<file path="config.mk">
export PLATFORM = ihp-sg13g2
export DESIGN_NAME = door_ctrl
export DESIGN_NICKNAME = d
export VERILOG_FILES = /design/src/rtl/door_pkg.sv /design/src/rtl/door_timer.sv /design/src/rtl/door_ctrl.sv
export SDC_FILE = /design/constraint.sdc
export NUM_CORES = 1
export LEC_CHECK = 0
export BUFFER_PORTS_ARGS = -buffer_cell sg13g2_buf_2
export CORE_AREA = 18 18 81 84
export CTS_CLUSTER_DIAMETER = 50
export DETAILED_ROUTE_END_ITERATION = 7
export DIE_AREA = 0 0 99 102
export SYNTH_ARGS = -nofsm -noshare
export SYNTH_HDL_FRONTEND = slang
export SYNTH_SLANG_ARGS = --single-unit
</file>
<file path="constraint.sdc">
create_clock -name clk -period 2 [get_ports clk]
set_input_delay 0.3 -clock clk [delete_from_list [all_inputs] [get_ports clk]]
set_output_delay 0.3 -clock clk [all_outputs]
set_load 0.01 [all_outputs]
</file>
<file path="src/rtl/door_pkg.sv">
// Shared types and constants for the elevator door controller.
package door_pkg;

    // Door sequencing states; the state register holds one of these.
    typedef enum logic [1:0] {
        ST_CLOSED  = 2'd0,
        ST_OPENING = 2'd1,
        ST_OPEN    = 2'd2,
        ST_CLOSING = 2'd3
    } door_state_t;

    // Floors 0,1,3,5 open both sides; floors 2,4,6 open the front only.
    localparam logic [13:0] DOOR_SIDE_MASK_DEFAULT = 14'b01_11_01_11_01_11_11;

    // Bit positions of the door sides inside a per-floor mask.
    localparam int SIDE_FRONT = 0;
    localparam int SIDE_REAR  = 1;

endpackage

</file>
<file path="src/rtl/door_timer.sv">
// Loadable down counter that times the door phases. Expiry is flagged while
// the count is 1, i.e. on the last cycle of a phase; the count never wraps.
module door_timer #(
    parameter int W = 5
) (
    input  logic         clk,
    input  logic         reset_n,
    input  logic         load,
    input  logic [W-1:0] value,
    output logic         expired
);

    logic [W-1:0] r_cnt;

    // Count register: load has priority, otherwise count down and stop at zero.
    always_ff @(posedge clk) begin
        if (!reset_n) begin
            r_cnt <= '0;
        end else if (load) begin
            r_cnt <= value;
        end else if (r_cnt != '0) begin
            r_cnt <= r_cnt - W'(1);
        end else begin
            r_cnt <= r_cnt;
        end
    end

    assign expired = (r_cnt == W'(1));

endmodule

</file>
<file path="src/rtl/door_ctrl.sv">
// Elevator door controller: timed open/dwell/close sequence per car with
// per-floor side selection. Optional feature macro DOOR_NUDGE_EN adds a
// reopen counter that forces the doors shut after MAX_REOPENS obstructions.
module door_ctrl
    import door_pkg::*;
#(
    parameter int N_FLOORS     = 7,
    parameter int N_SIDES      = 2,
    parameter logic [N_FLOORS*N_SIDES-1:0] SIDE_MASK = DOOR_SIDE_MASK_DEFAULT,
    parameter int OPEN_CYCLES  = 4,
    parameter int DWELL_CYCLES = 16,
    parameter int CLOSE_CYCLES = 4,
    parameter int MAX_REOPENS  = 3,
    parameter int FL_W         = (N_FLOORS > 1) ? $clog2(N_FLOORS) : 1
) (
    input  logic               clk,
    input  logic               reset_n,
    input  logic [FL_W-1:0]    current_fl,
    input  logic               at_floor,
    input  logic               open_req,
    input  logic               close_req,
    input  logic               obstruct,
    output logic [N_SIDES-1:0] door_open,
    output logic               door_closed,
    output logic               req_ignored,
    output logic               fault,
    output logic               nudge
);

    localparam int T_MAX0 = (OPEN_CYCLES > DWELL_CYCLES) ? OPEN_CYCLES : DWELL_CYCLES;
    localparam int T_MAX  = (T_MAX0 > CLOSE_CYCLES) ? T_MAX0 : CLOSE_CYCLES;
    localparam int TW     = $clog2(T_MAX + 1);

    door_state_t        r_state, w_next_state;
    logic [N_SIDES-1:0] r_side_q, w_next_side, w_fl_mask;
    logic [N_SIDES-1:0] r_door_open;
    logic               r_door_closed, r_req_ignored, r_fault, r_nudge;
    logic               w_fl_valid, w_accept, w_ignore;
    logic               w_load, w_expired, w_nudge_lock;
    logic [TW-1:0]      w_load_val;

    door_timer #(.W(TW)) u_timer (
        .clk     (clk),
        .reset_n (reset_n),
        .load    (w_load),
        .value   (w_load_val),
        .expired (w_expired)
    );

    assign w_fl_valid = ({1'b0, current_fl} < (FL_W + 1)'(N_FLOORS));
    assign w_accept   = at_floor && w_fl_valid && (w_fl_mask != '0);

    // Look up the side mask of the current floor; invalid floors give zero.
    always_comb begin
        w_fl_mask = '0;
        for (int f = 0; f < N_FLOORS; f++) begin
            if (current_fl == FL_W'(f)) begin
                w_fl_mask = SIDE_MASK[f*N_SIDES +: N_SIDES];
            end else begin
                w_fl_mask = w_fl_mask;
            end
        end
    end

    // Next-state, timer load and side latch decisions.
    always_comb begin
        w_next_state = r_state;
        w_next_side  = r_side_q;
        w_load       = 1'b0;
        w_load_val   = '0;
        w_ignore     = 1'b0;
        case (r_state)
            ST_CLOSED: begin
                if (open_req && w_accept) begin
                    w_next_state = ST_OPENING;
                    w_next_side  = w_fl_mask;
                    w_load       = 1'b1;
                    w_load_val   = TW'(OPEN_CYCLES);
                end else if (open_req) begin
                    w_ignore = 1'b1;
                end else begin
                    w_next_state = ST_CLOSED;
                end
            end
            ST_OPENING: begin
                // open_req is deliberately not looked at while opening
                if (w_expired) begin
                    w_next_state = ST_OPEN;
                    w_load       = 1'b1;
                    w_load_val   = TW'(DWELL_CYCLES);
                end else begin
                    w_next_state = ST_OPENING;
                end
            end
            ST_OPEN: begin
                if (obstruct || open_req) begin
                    w_load     = 1'b1;
                    w_load_val = TW'(DWELL_CYCLES);
                end else if (close_req || w_expired) begin
                    w_next_state = ST_CLOSING;
                    w_load       = 1'b1;
                    w_load_val   = TW'(CLOSE_CYCLES);
                end else begin
                    w_next_state = ST_OPEN;
                end
            end
            ST_CLOSING: begin
                if ((obstruct && !w_nudge_lock) || open_req) begin
                    w_next_state = ST_OPENING;
                    w_load       = 1'b1;
                    w_load_val   = TW'(OPEN_CYCLES);
                end else if (w_expired) begin
                    w_next_state = ST_CLOSED;
                end else begin
                    w_next_state = ST_CLOSING;
                end
            end
            default: begin
                w_next_state = ST_CLOSED;
            end
        endcase
    end

    // State and latched side mask.
    always_ff @(posedge clk) begin
        if (!reset_n) begin
            r_state  <= ST_CLOSED;
            r_side_q <= '0;
        end else begin
            r_state  <= w_next_state;
            r_side_q <= w_next_side;
        end
    end

    // Registered Moore outputs derived from the upcoming state.
    always_ff @(posedge clk) begin
        if (!reset_n) begin
            r_door_open   <= '0;
            r_door_closed <= 1'b1;
            r_req_ignored <= 1'b0;
            r_fault       <= 1'b0;
        end else begin
            r_door_open   <= (w_next_state == ST_CLOSED) ? '0 : w_next_side;
            r_door_closed <= (w_next_state == ST_CLOSED);
            r_req_ignored <= w_ignore;
            r_fault       <= r_fault | (!at_floor && (r_state != ST_CLOSED));
        end
    end

`ifdef DOOR_NUDGE_EN
    localparam int RC_W = (MAX_REOPENS > 0) ? $clog2(MAX_REOPENS + 1) : 1;

    logic [RC_W-1:0] r_reopen_cnt, w_reopen_cnt_nxt;
    logic            w_reopen_obs;

    assign w_nudge_lock = (r_reopen_cnt >= RC_W'(MAX_REOPENS));
    assign w_reopen_obs = (r_state == ST_CLOSING) && obstruct && !w_nudge_lock;

    // Reopen count: bump on obstruction reopens, clear when the doors close.
    always_comb begin
        w_reopen_cnt_nxt = r_reopen_cnt;
        if (w_next_state == ST_CLOSED) begin
            w_reopen_cnt_nxt = '0;
        end else if (w_reopen_obs) begin
            w_reopen_cnt_nxt = r_reopen_cnt + RC_W'(1);
        end else begin
            w_reopen_cnt_nxt = r_reopen_cnt;
        end
    end

    // Reopen counter and nudge flag, held until the doors are closed.
    always_ff @(posedge clk) begin
        if (!reset_n) begin
            r_reopen_cnt <= '0;
            r_nudge      <= 1'b0;
        end else begin
            r_reopen_cnt <= w_reopen_cnt_nxt;
            r_nudge      <= (w_next_state != ST_CLOSED) &&
                            (w_reopen_cnt_nxt >= RC_W'(MAX_REOPENS));
        end
    end
`else
    assign w_nudge_lock = 1'b0;

    // Without the nudge feature the flag stays low.
    always_ff @(posedge clk) begin
        if (!reset_n) begin
            r_nudge <= 1'b0;
        end else begin
            r_nudge <= 1'b0;
        end
    end
`endif

    assign door_open   = r_door_open;
    assign door_closed = r_door_closed;
    assign req_ignored = r_req_ignored;
    assign fault       = r_fault;
    assign nudge       = r_nudge;

endmodule

</file>
-- Word-level counts from Yosys, hierarchy flattened
Index checks and enable logic that the tools add are counted.
W data, S select, Z words.
- input bits: 9
- output and inout bits: 6
- bits in registers: 14
- word-level logic and storage cells: 70
- reduce and logical (&&, ||, !) cells: 16
- add/subtract/negate cells: 1
- muxes and demuxes: 32
- bitwise logic cells: 3
- equality and inequality tests: 10
- order comparisons: 1
- operators by type and width (kind ; count):
    $mux W2 ; 15
    $mux W5 ; 4
    $pmux W5 S4 ; 1
    $eq A3 B3 Y1 const B ; 3
    $mux W3 ; 3
    $pmux W2 S4 ; 1
    $mux W1 ; 7
    $eq A3 B2 Y1 const B ; 2
    $reduce_bool A2 Y1 ; 3
    $eq A5 B1 Y1 const B ; 1
    $reduce_bool A5 Y1 ; 1
    $sub A5 B1 Y5 const B ; 1
    $eq A2 B2 Y1 const B ; 2
    $logic_and A1 B1 Y1 ; 4
    $logic_not A2 Y1 ; 2
    $pmux W1 S4 ; 1
    $eq A3 B1 Y1 const B ; 1
    $logic_not A3 Y1 ; 1
    $lt A3 B3 Y1 const B ; 1
    $reduce_or A3 Y1 ; 1
    $eq A2 B1 Y1 const B ; 1
    $logic_or A1 B1 Y1 ; 2
    $not A1 Y1 ; 2
    $reduce_or A2 Y1 ; 1
    other kinds (2) ; 2

-- Depth between registers and ports, before layout
Gate-level depths: netlist of the first run.
- depth in word-level cells: 15
- mapped depth: 6
- gate-level depth less buffers: 5

-- Modules after synthesis
A second synthesis of the first run with hierarchy kept.
- cell total of the unflattened synthesis: 97
- area total of the unflattened synthesis: 1453.3 sq um
- modules (own cells, without submodules) (module ; seq. area each (sq um) ; area an instance (sq um) ; instances ; cells an instance):
    door_ctrl ; 440.9 ; 941.7 ; 1 ; 64
    door_timer ; 244.9 ; 511.6 ; 1 ; 33

-- Worst setup path after synthesis of the first run
OpenSTA, ideal clock, no wires.
- kind: input to register
- start: input current_fl[0]
- end: register u_timer.r_cnt[0]
- path buffers: 0
- required time: 1.870 ns
- setup time: 0.130 ns
- data arrival time: 0.832 ns
- path slack: 1.038 ns
- cell stages on the path: 5
- cells stage by stage: nand3_1 -> and4_1 -> nor3_1 -> o21ai_1 -> nor3_1
- word-level cells in the longest chain between the ends: 14
- elaborated cells between the ends (all ways): 23
- classes of those cells: order compare: 1; eq/ne: 6; mux: 10; reduce/logical: 6
- ends and longest elaborated chain (what ; RTL line ; RTL):
    start, declared ; door_ctrl.sv:18 ; input logic [FL_W-1:0] current_fl,
    $logic_not A3 Y1 ; door_ctrl.sv:57 ; if (current_fl == FL_W'(f)) begin
    $mux W2 (7 in a row) ; door_ctrl.sv:57 ;
    $reduce_bool A2 Y1 ; door_ctrl.sv:51 ; assign w_accept = at_floor && w_fl_valid && (w_fl_mask != '0);
    $logic_and A1 B1 Y1 * ; door_ctrl.sv:51 ;
    $logic_and A1 B1 Y1 * ; door_ctrl.sv:74 ; if (open_req && w_accept) begin
    $mux W1 * ; door_ctrl.sv:74 ;
    $pmux W1 S4 * ; door_ctrl.sv:72 ; case (r_state)
    $mux W5 or $reduce_bool A2 Y1 (tied branches) ; n/a ;
    end signal, assigned ; door_timer.sv:20 ; r_cnt <= value;
    end signal, assigned ; door_timer.sv:22 ; r_cnt <= r_cnt - W'(1);
    end signal, assigned ; door_timer.sv:24 ; r_cnt <= r_cnt;
    end, declared ; door_timer.sv:13 ; logic [W-1:0] r_cnt;
Mark *: on every way between the ends. The rest lies on a longest branch, timed or not.
A chain may end at the register's enable or synchronous reset.

-- Worst setup path after layout of the first run
- start: register r_state[1]
- end: register r_door_open[1], in the netlist door_open[1]
- word-level cells in the longest chain between the ends: 5
- elaborated cells between the ends (all ways): 11
- classes of those cells: eq/ne: 3; mux: 5; reduce/logical: 3
- ends and longest elaborated chain (what ; RTL line ; RTL):
    start, declared ; door_ctrl.sv:34 ; door_state_t r_state, w_next_state;
    start signal, assigned ; door_ctrl.sv:130 ; r_state <= w_next_state;
    $mux W2 ; door_ctrl.sv:79 ; end else if (open_req) begin
    $mux W2 ; door_ctrl.sv:74 ;
    $pmux W2 S4 ; door_ctrl.sv:72 ;
    $logic_not A2 Y1 ; door_ctrl.sv:143 ; r_door_open <= (w_next_state == ST_CLOSED) ? '0 : w_next_side;
    $reduce_or A2 Y1 (no line) ; n/a ;
    end signal, assigned ; door_ctrl.sv:143 ;
    end, declared ; door_ctrl.sv:36 ; logic [N_SIDES-1:0] r_door_open;
Several ways; a longest one is shown, not always the timed one.

==> reports/qor.txt, run 1 <==
Status - finished clean
Synth Warn # - 1
Worst-Skew Late Latency - 0.18 ns
Setup_tns - 0 ns
CTS H-tree lvls - 1
Hold Crit Class - input port to flop
Vias in the first global route - 721
Well Taps - 0
Pre-CTS setup slack - 0.841 ns
Clock Sinks - 14
Skew final - 0.00216 ns
Setup violators final - 0
Via density - 5.77
RSZ-0062 raised after global routing - false
Tmin final - 1.20 ns
Setup Buffers After CTS - 0
Grt ovf - 0
Register area share after synthesis - 47.6%
PortBufs - 13
Worst slew margin - 91.2%
Most common library cell in the layout ignoring fill and taps - buf_2
Total GRT Usage - 3.87%
CTS tree - done
First-pass GRT wire length - 4280 um
Hold Violations, Final - 0
Critical path type - flop to flop
Max-cap viol count - 0
Initial antenna violation count - 0
Leakage - 0.152 uW
Antenna Cells - 0
Power Dens Cells - 412 mW/mm2
Peak supply drop - 1.92 mV
Slew Limit Fails - 0
Cts bufs inserted - 3
Die area - 0.0101 mm2
Drt pass-1 iters - 4
Area grow syn2layout - 14.6%
Die X - 99 um
Setup WS post-layout - 0.804 ns
Share of the cycle needed by the critical path after routing - 59.8%
Post-Syn Area - 0.00144 mm2
Ratio of cells with drive above 1 in the final layout - 16.4%
Dpl hpwl - 1970 um
CTS clock-pin slew for the worst setup and hold paths - 0.08 ns
WL final - 2430 um
Yosys reg bits - 14
CP endpoint kind - flop
RD Place Congestion - 0.530
Initial core utilization - 35.9%
Worst EP arrival - 1.25 ns
Io pins - 15
Data required, critical path - 2.06 ns
Startpoint types - flop
Max-fanout violation count - 0
Post_cts resized - 0
Syn Area/Cell - 15.2 um2
Root Buffer - buf_2
Least-Margin Pin Slew - 0.221 ns
Largest net degree at the start of global routing - 9
Crit path max fanout - 8
DRT iter0 DRCs - 60
Longest Clk Path Bufs - 2
Nets - 133
F_max - 836 MHz
Drt wl/cell - 20.0 um
Post-synth cell types - 27
Die Ht - 102 um
Core Rows - 17
Post-Syn Instances - 95
Core Region - 0.00401 mm2
Hold-fix buffers, CTS - 0
Via count of the routed design - 704
Routed Antenna Nets - 0
Most frequent cells in the layout - buf_2, dfrbpq_1, tiehi
DRC - 0
logic make-up after synthesis:
logic type	after synthesis	share of synthesized area, %
other	2	1.01
flip-flops	14	47.6
AO/OA/AOI/OAI	14	9.19
buffers and inverters	10	5.16
AND/OR/NAND/NOR	53	34.5
multiplexers	2	2.52
final cells by class:
class	instances	area [um2]
Fill cell	261	2360
Sequential cell	14	686
Multi-Input combinational cell	69	666
Timing Repair Buffer	14	125
Tie cell	15	109
Inverter	7	38.1
Clock buffer	3	27.2
critical path, cell delays in order (launching register included):
cell      delay, ns
dfrbpq_1       0.26
buf_1          0.15
nor2_2         0.09
nand4_1        0.24
nor2b_1        0.14
nor3_2         0.10
nor2b_1        0.11
cell usage after synthesis:
| cell type | number | share of area (%) |
|---|---|---|
| nor2_2 | 2 | 1.5 |
| and3_1 | 1 | 0.88 |
| nor2_1 | 9 | 4.5 |
| a21oi_1 | 4 | 2.5 |
| nand3b_1 | 2 | 1.8 |
| nand4_1 | 2 | 1.5 |
| or2_2 | 1 | 0.76 |
| and2_1 | 1 | 0.63 |
| nor3_1 | 5 | 3.1 |
| nand3_1 | 5 | 3.1 |
| and4_1 | 2 | 2.0 |
| nand2_1 | 7 | 3.5 |
| nor2b_1 | 6 | 3.8 |
| nor3_2 | 1 | 1.1 |
| mux2_1 | 2 | 2.5 |
| dfrbpq_1 | 14 | 48 |
| tiehi | 1 | 0.50 |
| buf_1 | 1 | 0.50 |
| or2_1 | 2 | 1.3 |
| buf_4 | 2 | 2.0 |
| inv_1 | 7 | 2.6 |
| a221oi_1 | 1 | 1.0 |
| nand2b_1 | 4 | 2.5 |
| o21ai_1 | 9 | 5.7 |
| or3_1 | 1 | 0.88 |
| nor4_1 | 2 | 1.5 |
| tielo | 1 | 0.50 |
through the flow:
stage | total power, uW | cells | hold slack [ns] | utilization (%) | cell area, um2
floorplan | 571 | 108 | 0.300 | - | 1530
global placement | 598 | 119 | 0.312 | 40.5 | 1620
detailed placement | 602 | 119 | 0.315 | 40.5 | 1620
CTS | 687 | 122 | 0.297 | 41.2 | 1650
global route | 723 | 122 | 0.292 | 41.2 | 1650
finish | 681 | 122 | 0.313 | 41.2 | 1650
power by group:
group	internal [uW]	switching (uW)	total, uW
logic	73.7	76.3	150
clock network	30.3	55.0	85.4
registers	420	24.9	445
registers in the layout (all words and copies together) (netlist names):
register       cells
u_timer.r_cnt      5
door_open          2
r_side_q           2
r_state            2
door_closed        1
fault              1
req_ignored        1
worst paths after layout:
path,startpoint,endpoint,slack [ns],depth (start not counted)
setup / recovery,r_state[1]$_SDFF_PN0_,door_open[1]$_SDFF_PP0_,0.80,6
hold / removal,open_req,req_ignored$_SDFF_PP0_,0.31,2
setup reg to reg,r_state[1]$_SDFF_PN0_,door_open[1]$_SDFF_PP0_,0.80,6
hold reg to reg,r_side_q[1]$_SDFF_PN0_,r_side_q[1]$_SDFF_PN0_,0.34,2
metal layers:
metal	track usage [%]	up-vias	routed length, um
Metal1	-	375	-
Metal2	9.78	321	1310
Metal3	6.06	8	1100
Metal4	0	0	29
Metal5	0	-	0
No activity file was read; power rests on OpenSTA's default activity.
==> run 2: changes to the inputs <==
clock period = 1.1 ns   (was 2 ns; I/O delays follow)
==> reports/qor.txt, run 2 (same netlist as run 1, synthesis figures left out) <==
Most flops, register - u_timer.r_cnt
Initial core utilization - 35.9%
Drt pass-1 iters - 4
Core Region - 0.00401 mm2
Drt wl/cell - 19.9 um
Fin Hold WS - 0.170 ns
WL final - 2510 um
Sw Share - 23.3%
Ratio of cells with drive above 1 in the final layout - 19.0%
Hold Crit Class - input port to flop
Antenna Cells - 0
Tmin final - 1.03 ns
Grt ovf - 0
CTS H-tree lvls - 1
DRC - 0
DRT iter0 DRCs - 91
CP endpoint kind - flop
Slew Limit Fails - 0
Crit path max fanout - 6
Setup WS post-layout - 0.0651 ns
Largest net degree at the start of global routing - 9
Pre-CTS setup slack - 0.0546 ns
Critical path type - flop to flop
Worst EP arrival - 1.09 ns
Combinational Power Share - 22.9%
Initial antenna violation count - 0
Final non-filler cell total - 126
P_sw - 294 uW
Io pins - 15
Peak supply drop - 4.25 mV
Core Rows - 17
Cts bufs inserted - 3
Setup violators final - 0
Hold-fix buffers, CTS - 0
Hold Violations, Final - 0
Die X - 99 um
Nets - 137
Status - finished clean
Reg power frac - 64.2%
RD Place Congestion - 0.503
Final Power - 1260 uW
Root Buffer - buf_2
Die Ht - 102 um
Via count of the routed design - 695
Vias in the first global route - 727
Worst slew margin - 91.6%
Data required, critical path - 1.15 ns
Clk network pwr share - 12.9%
Least-Margin Pin Slew - 0.211 ns
Most common library cell in the layout ignoring fill and taps - buf_2
Placed insts - 121
Most frequent cells in the layout - buf_2, tiehi, dfrbpq_1
DRT Metal2 WL - 1340 um
Internal Pwr Total - 967 uW
Max-cap viol count - 0
Area after DPL - 0.00164 mm2
Worst-Skew Late Latency - 0.18 ns
Startpoint types - flop
PortBufs - 13
Leakage - 0.147 uW
CTS tree - done
Total GRT Usage - 3.84%
Skew final - 0.0130 ns
DR WL Metal3 - 1110 um
Metal4 WL - 60 um
First-pass GRT wire length - 4210 um
CTS clock-pin slew for the worst setup and hold paths - 0.09 ns
Via density - 5.52
Clock Sinks - 14
Post-route cell area - 0.00169 mm2
Longest Clk Path Bufs - 2
Routed Antenna Nets - 0
Power Dens Cells - 744 mW/mm2
Max-fanout violation count - 0
Die area - 0.0101 mm2
Well Taps - 0
Share of the cycle needed by the critical path after routing - 94.1%
Area grow syn2layout - 17.6%
Max FFs per register - 5
Dpl hpwl - 1950 um
RSZ-0062 raised after global routing - true
F_max - 966 MHz
## run 2: cell types whose count changed in the layout (fill, tap and decap cells not counted)
cell      delta
buf_1        +4
dfrbpq_1     -2
dfrbpq_2     +2
nor2b_1      -1
nor2b_2      +1
nor3_1       -1
nor3_2       +1
## run 2: stage by stage
step	setup TNS (ns)	utilization (%)
after detailed placement	0	40.9
after CTS	0	41.5
after floorplan	0	-
final	0	42.3
after global routing	-0.0729	42.3
after global placement	0	40.9
## run 2: path summary, 6_finish.rpt
path                                                     from                      to  slack (ns)  cells past startpoint
worst min register to register         r_side_q[1]$_SDFF_PN0_  r_side_q[1]$_SDFF_PN0_        0.33                      2
worst min-delay path                                 open_req  req_ignored$_SDFF_PP0_        0.17                      2
worst max register to register  u_timer.r_cnt[2]$_SDFFE_PN0P_   r_state[0]$_SDFF_PN0_        0.07                      5
worst max-delay path            u_timer.r_cnt[2]$_SDFFE_PN0P_   r_state[0]$_SDFF_PN0_        0.07                      5
## run 2: power groups by stage
stage	Clock [uW]	Combinational (uW)	Sequential, uW
after floorplan	0	224	814
after global placement	0	269	820
after detailed placement	0	272	823
after CTS	173	275	805
after global routing	197	330	816
final	162	289	809
## run 2: cell type report
cell class	count	area, um2
timing repair buffer	18	154
sequential	14	689
clock buffer	3	27.2
inverter	7	38.1
fill	266	2320
tie	15	109
multi-input combinational	69	677
## run 2: timing repair
item | CTS | global route
endpoints found under the setup margin | 0 | 7
setup buffers | 0 | 2
gates resized for setup | 0 | 4
## run 2: metal layers
metal | track usage [%] | vias to the layer above | share of wire [%]
Metal5 | 0 | - | 0
Metal4 | 0 | 0 | 2.4
Metal3 | 6.06 | 16 | 44
Metal2 | 9.64 | 299 | 54
Metal1 | - | 380 | -
## run 2: critical path, stage by stage, from the launching register on
cell and delay [ns]:
dfrbpq_1 0.22, or3_1 0.21, o21ai_1 0.15, nand2_1 0.09
mux2_1 0.12, a221oi_1 0.14
==> run 3: changes to the inputs <==
CORE_AREA = 35 35 98 101   (was 18 18 81 84)
DIE_AREA = 0 0 133 136   (was 0 0 99 102)
clock period = 1.3 ns   (was 1.1 ns; I/O delays follow)
==> reports/qor.txt, run 3 (same netlist as run 1, synthesis figures left out) <==
CP endpoint kind - flop
Skew final - 0.00575 ns
Worst slew margin - 90.9%
Share of the cycle needed by the critical path after routing - 83.9%
Max FFs per register - 5
Longest Clk Path Bufs - 2
Most frequent cells in the layout - buf_2, dfrbpq_1, tiehi
Root Buffer - buf_2
Core Region - 0.00380 mm2
Hold Violations, Final - 0
Worst-Skew Late Latency - 0.18 ns
Routed Antenna Nets - 0
Via density - 5.52
Most common library cell in the layout ignoring fill and taps - buf_2
Via count of the routed design - 674
Worst EP arrival - 1.13 ns
Hold Crit Class - input port to flop
Die Ht - 136 um
Dpl hpwl - 2140 um
Io pins - 15
Total GRT Usage - 1.99%
Hold-fix buffers, CTS - 0
CTS H-tree lvls - 1
Most flops, register - u_timer.r_cnt
Slew Limit Fails - 0
CTS clock-pin slew for the worst setup and hold paths - 0.08 ns
Leakage - 0.140 uW
RD Place Congestion - 0.503
Well Taps - 0
Least-Margin Pin Slew - 0.228 ns
Largest net degree at the start of global routing - 9
Nets - 133
Peak supply drop - 3.33 mV
Cts bufs inserted - 3
Clock Sinks - 14
Post_cts resized - 0
Area grow syn2layout - 14.6%
Drt wl/cell - 21.0 um
Setup violators final - 0
DRT Metal2 WL - 1250 um
Ratio of cells with drive above 1 in the final layout - 16.4%
DRC - 0
WL final - 2560 um
PortBufs - 13
Metal4 WL - 39 um
DR WL Metal3 - 1280 um
Status - finished clean
RSZ-0062 raised after global routing - false
Initial antenna violation count - 0
Critical path type - flop to flop
Drt pass-1 iters - 4
CTS tree - done
Die X - 133 um
Max-cap viol count - 0
Layout fillers - 243
Data required, critical path - 1.34 ns
DRT iter0 DRCs - 14
Die area - 0.0181 mm2
Vias in the first global route - 699
Grt ovf - 0
Power Dens Cells - 632 mW/mm2
Max-fanout violation count - 0
Setup_tns - 0 ns
Tmin final - 1.09 ns
First-pass GRT wire length - 4010 um
F_max - 917 MHz
Crit path max fanout - 6
Final Power - 1040 uW
Startpoint types - flop
Initial core utilization - 37.9%
Setup Buffers After CTS - 0
Core Rows - 16
Antenna Cells - 0
[run 3: worst paths after layout]
check | from | end | slack, ns | depth (start not counted)
worst max-delay path | u_timer.r_cnt[3]$_SDFFE_PN0P_ | r_state[0]$_SDFF_PN0_ | 0.21 | 5
worst min-delay path | reset_n | fault$_SDFF_PN0_ | 0.20 | 3
worst max register to register | u_timer.r_cnt[3]$_SDFFE_PN0P_ | r_state[0]$_SDFF_PN0_ | 0.21 | 5
worst min register to register | r_side_q[1]$_SDFF_PN0_ | r_side_q[1]$_SDFF_PN0_ | 0.33 | 2
[run 3: stage by stage]
stage          instance area, um2  utilization, %  hold WS [ns]  setup WS (ns)  std cells
6_report                     1650            43.4         0.199          0.210        122
5_1_grt                      1650            43.4         0.192          0.135        122
4_1_cts                      1650            43.4         0.196          0.218        122
3_5_place_dp                 1620            42.7         0.312          0.246        119
3_3_place_gp                 1620            42.7         0.313          0.259        119
2_1_floorplan                1530               -         0.280          0.343        108
[run 3: routing by layer]
metal / GRT usage, % / up-vias / part of all wire [%]
Metal1: - / 372 / -
Metal2: 4.31 / 291 / 49
Metal3: 3.71 / 11 / 50
Metal4: 0 / 0 / 1.5
Metal5: 0 / - / 0
[run 3: layout make-up]
type,count,area (um2),share of cell area [%]
tie,15,109,6.59
sequential,14,686,41.5
inverter,7,38.1,2.31
multi-input combinational,69,666,40.3
clock buffer,3,27.2,1.65
timing repair buffer,14,125,7.58
[run 3: worst max-delay path, cell delays in order, from the launching register on]
cell and delay [ns]:
dfrbpq_1 0.22, or3_1 0.22, o21ai_1 0.18, nand2_1 0.09
mux2_1 0.12, a221oi_1 0.15
[run 3: power by group]
part           internal [uW]  total (uW)  switching (uW)
combinational            113         227             114
clock                   46.6         132            85.0
sequential               647         684            37.4
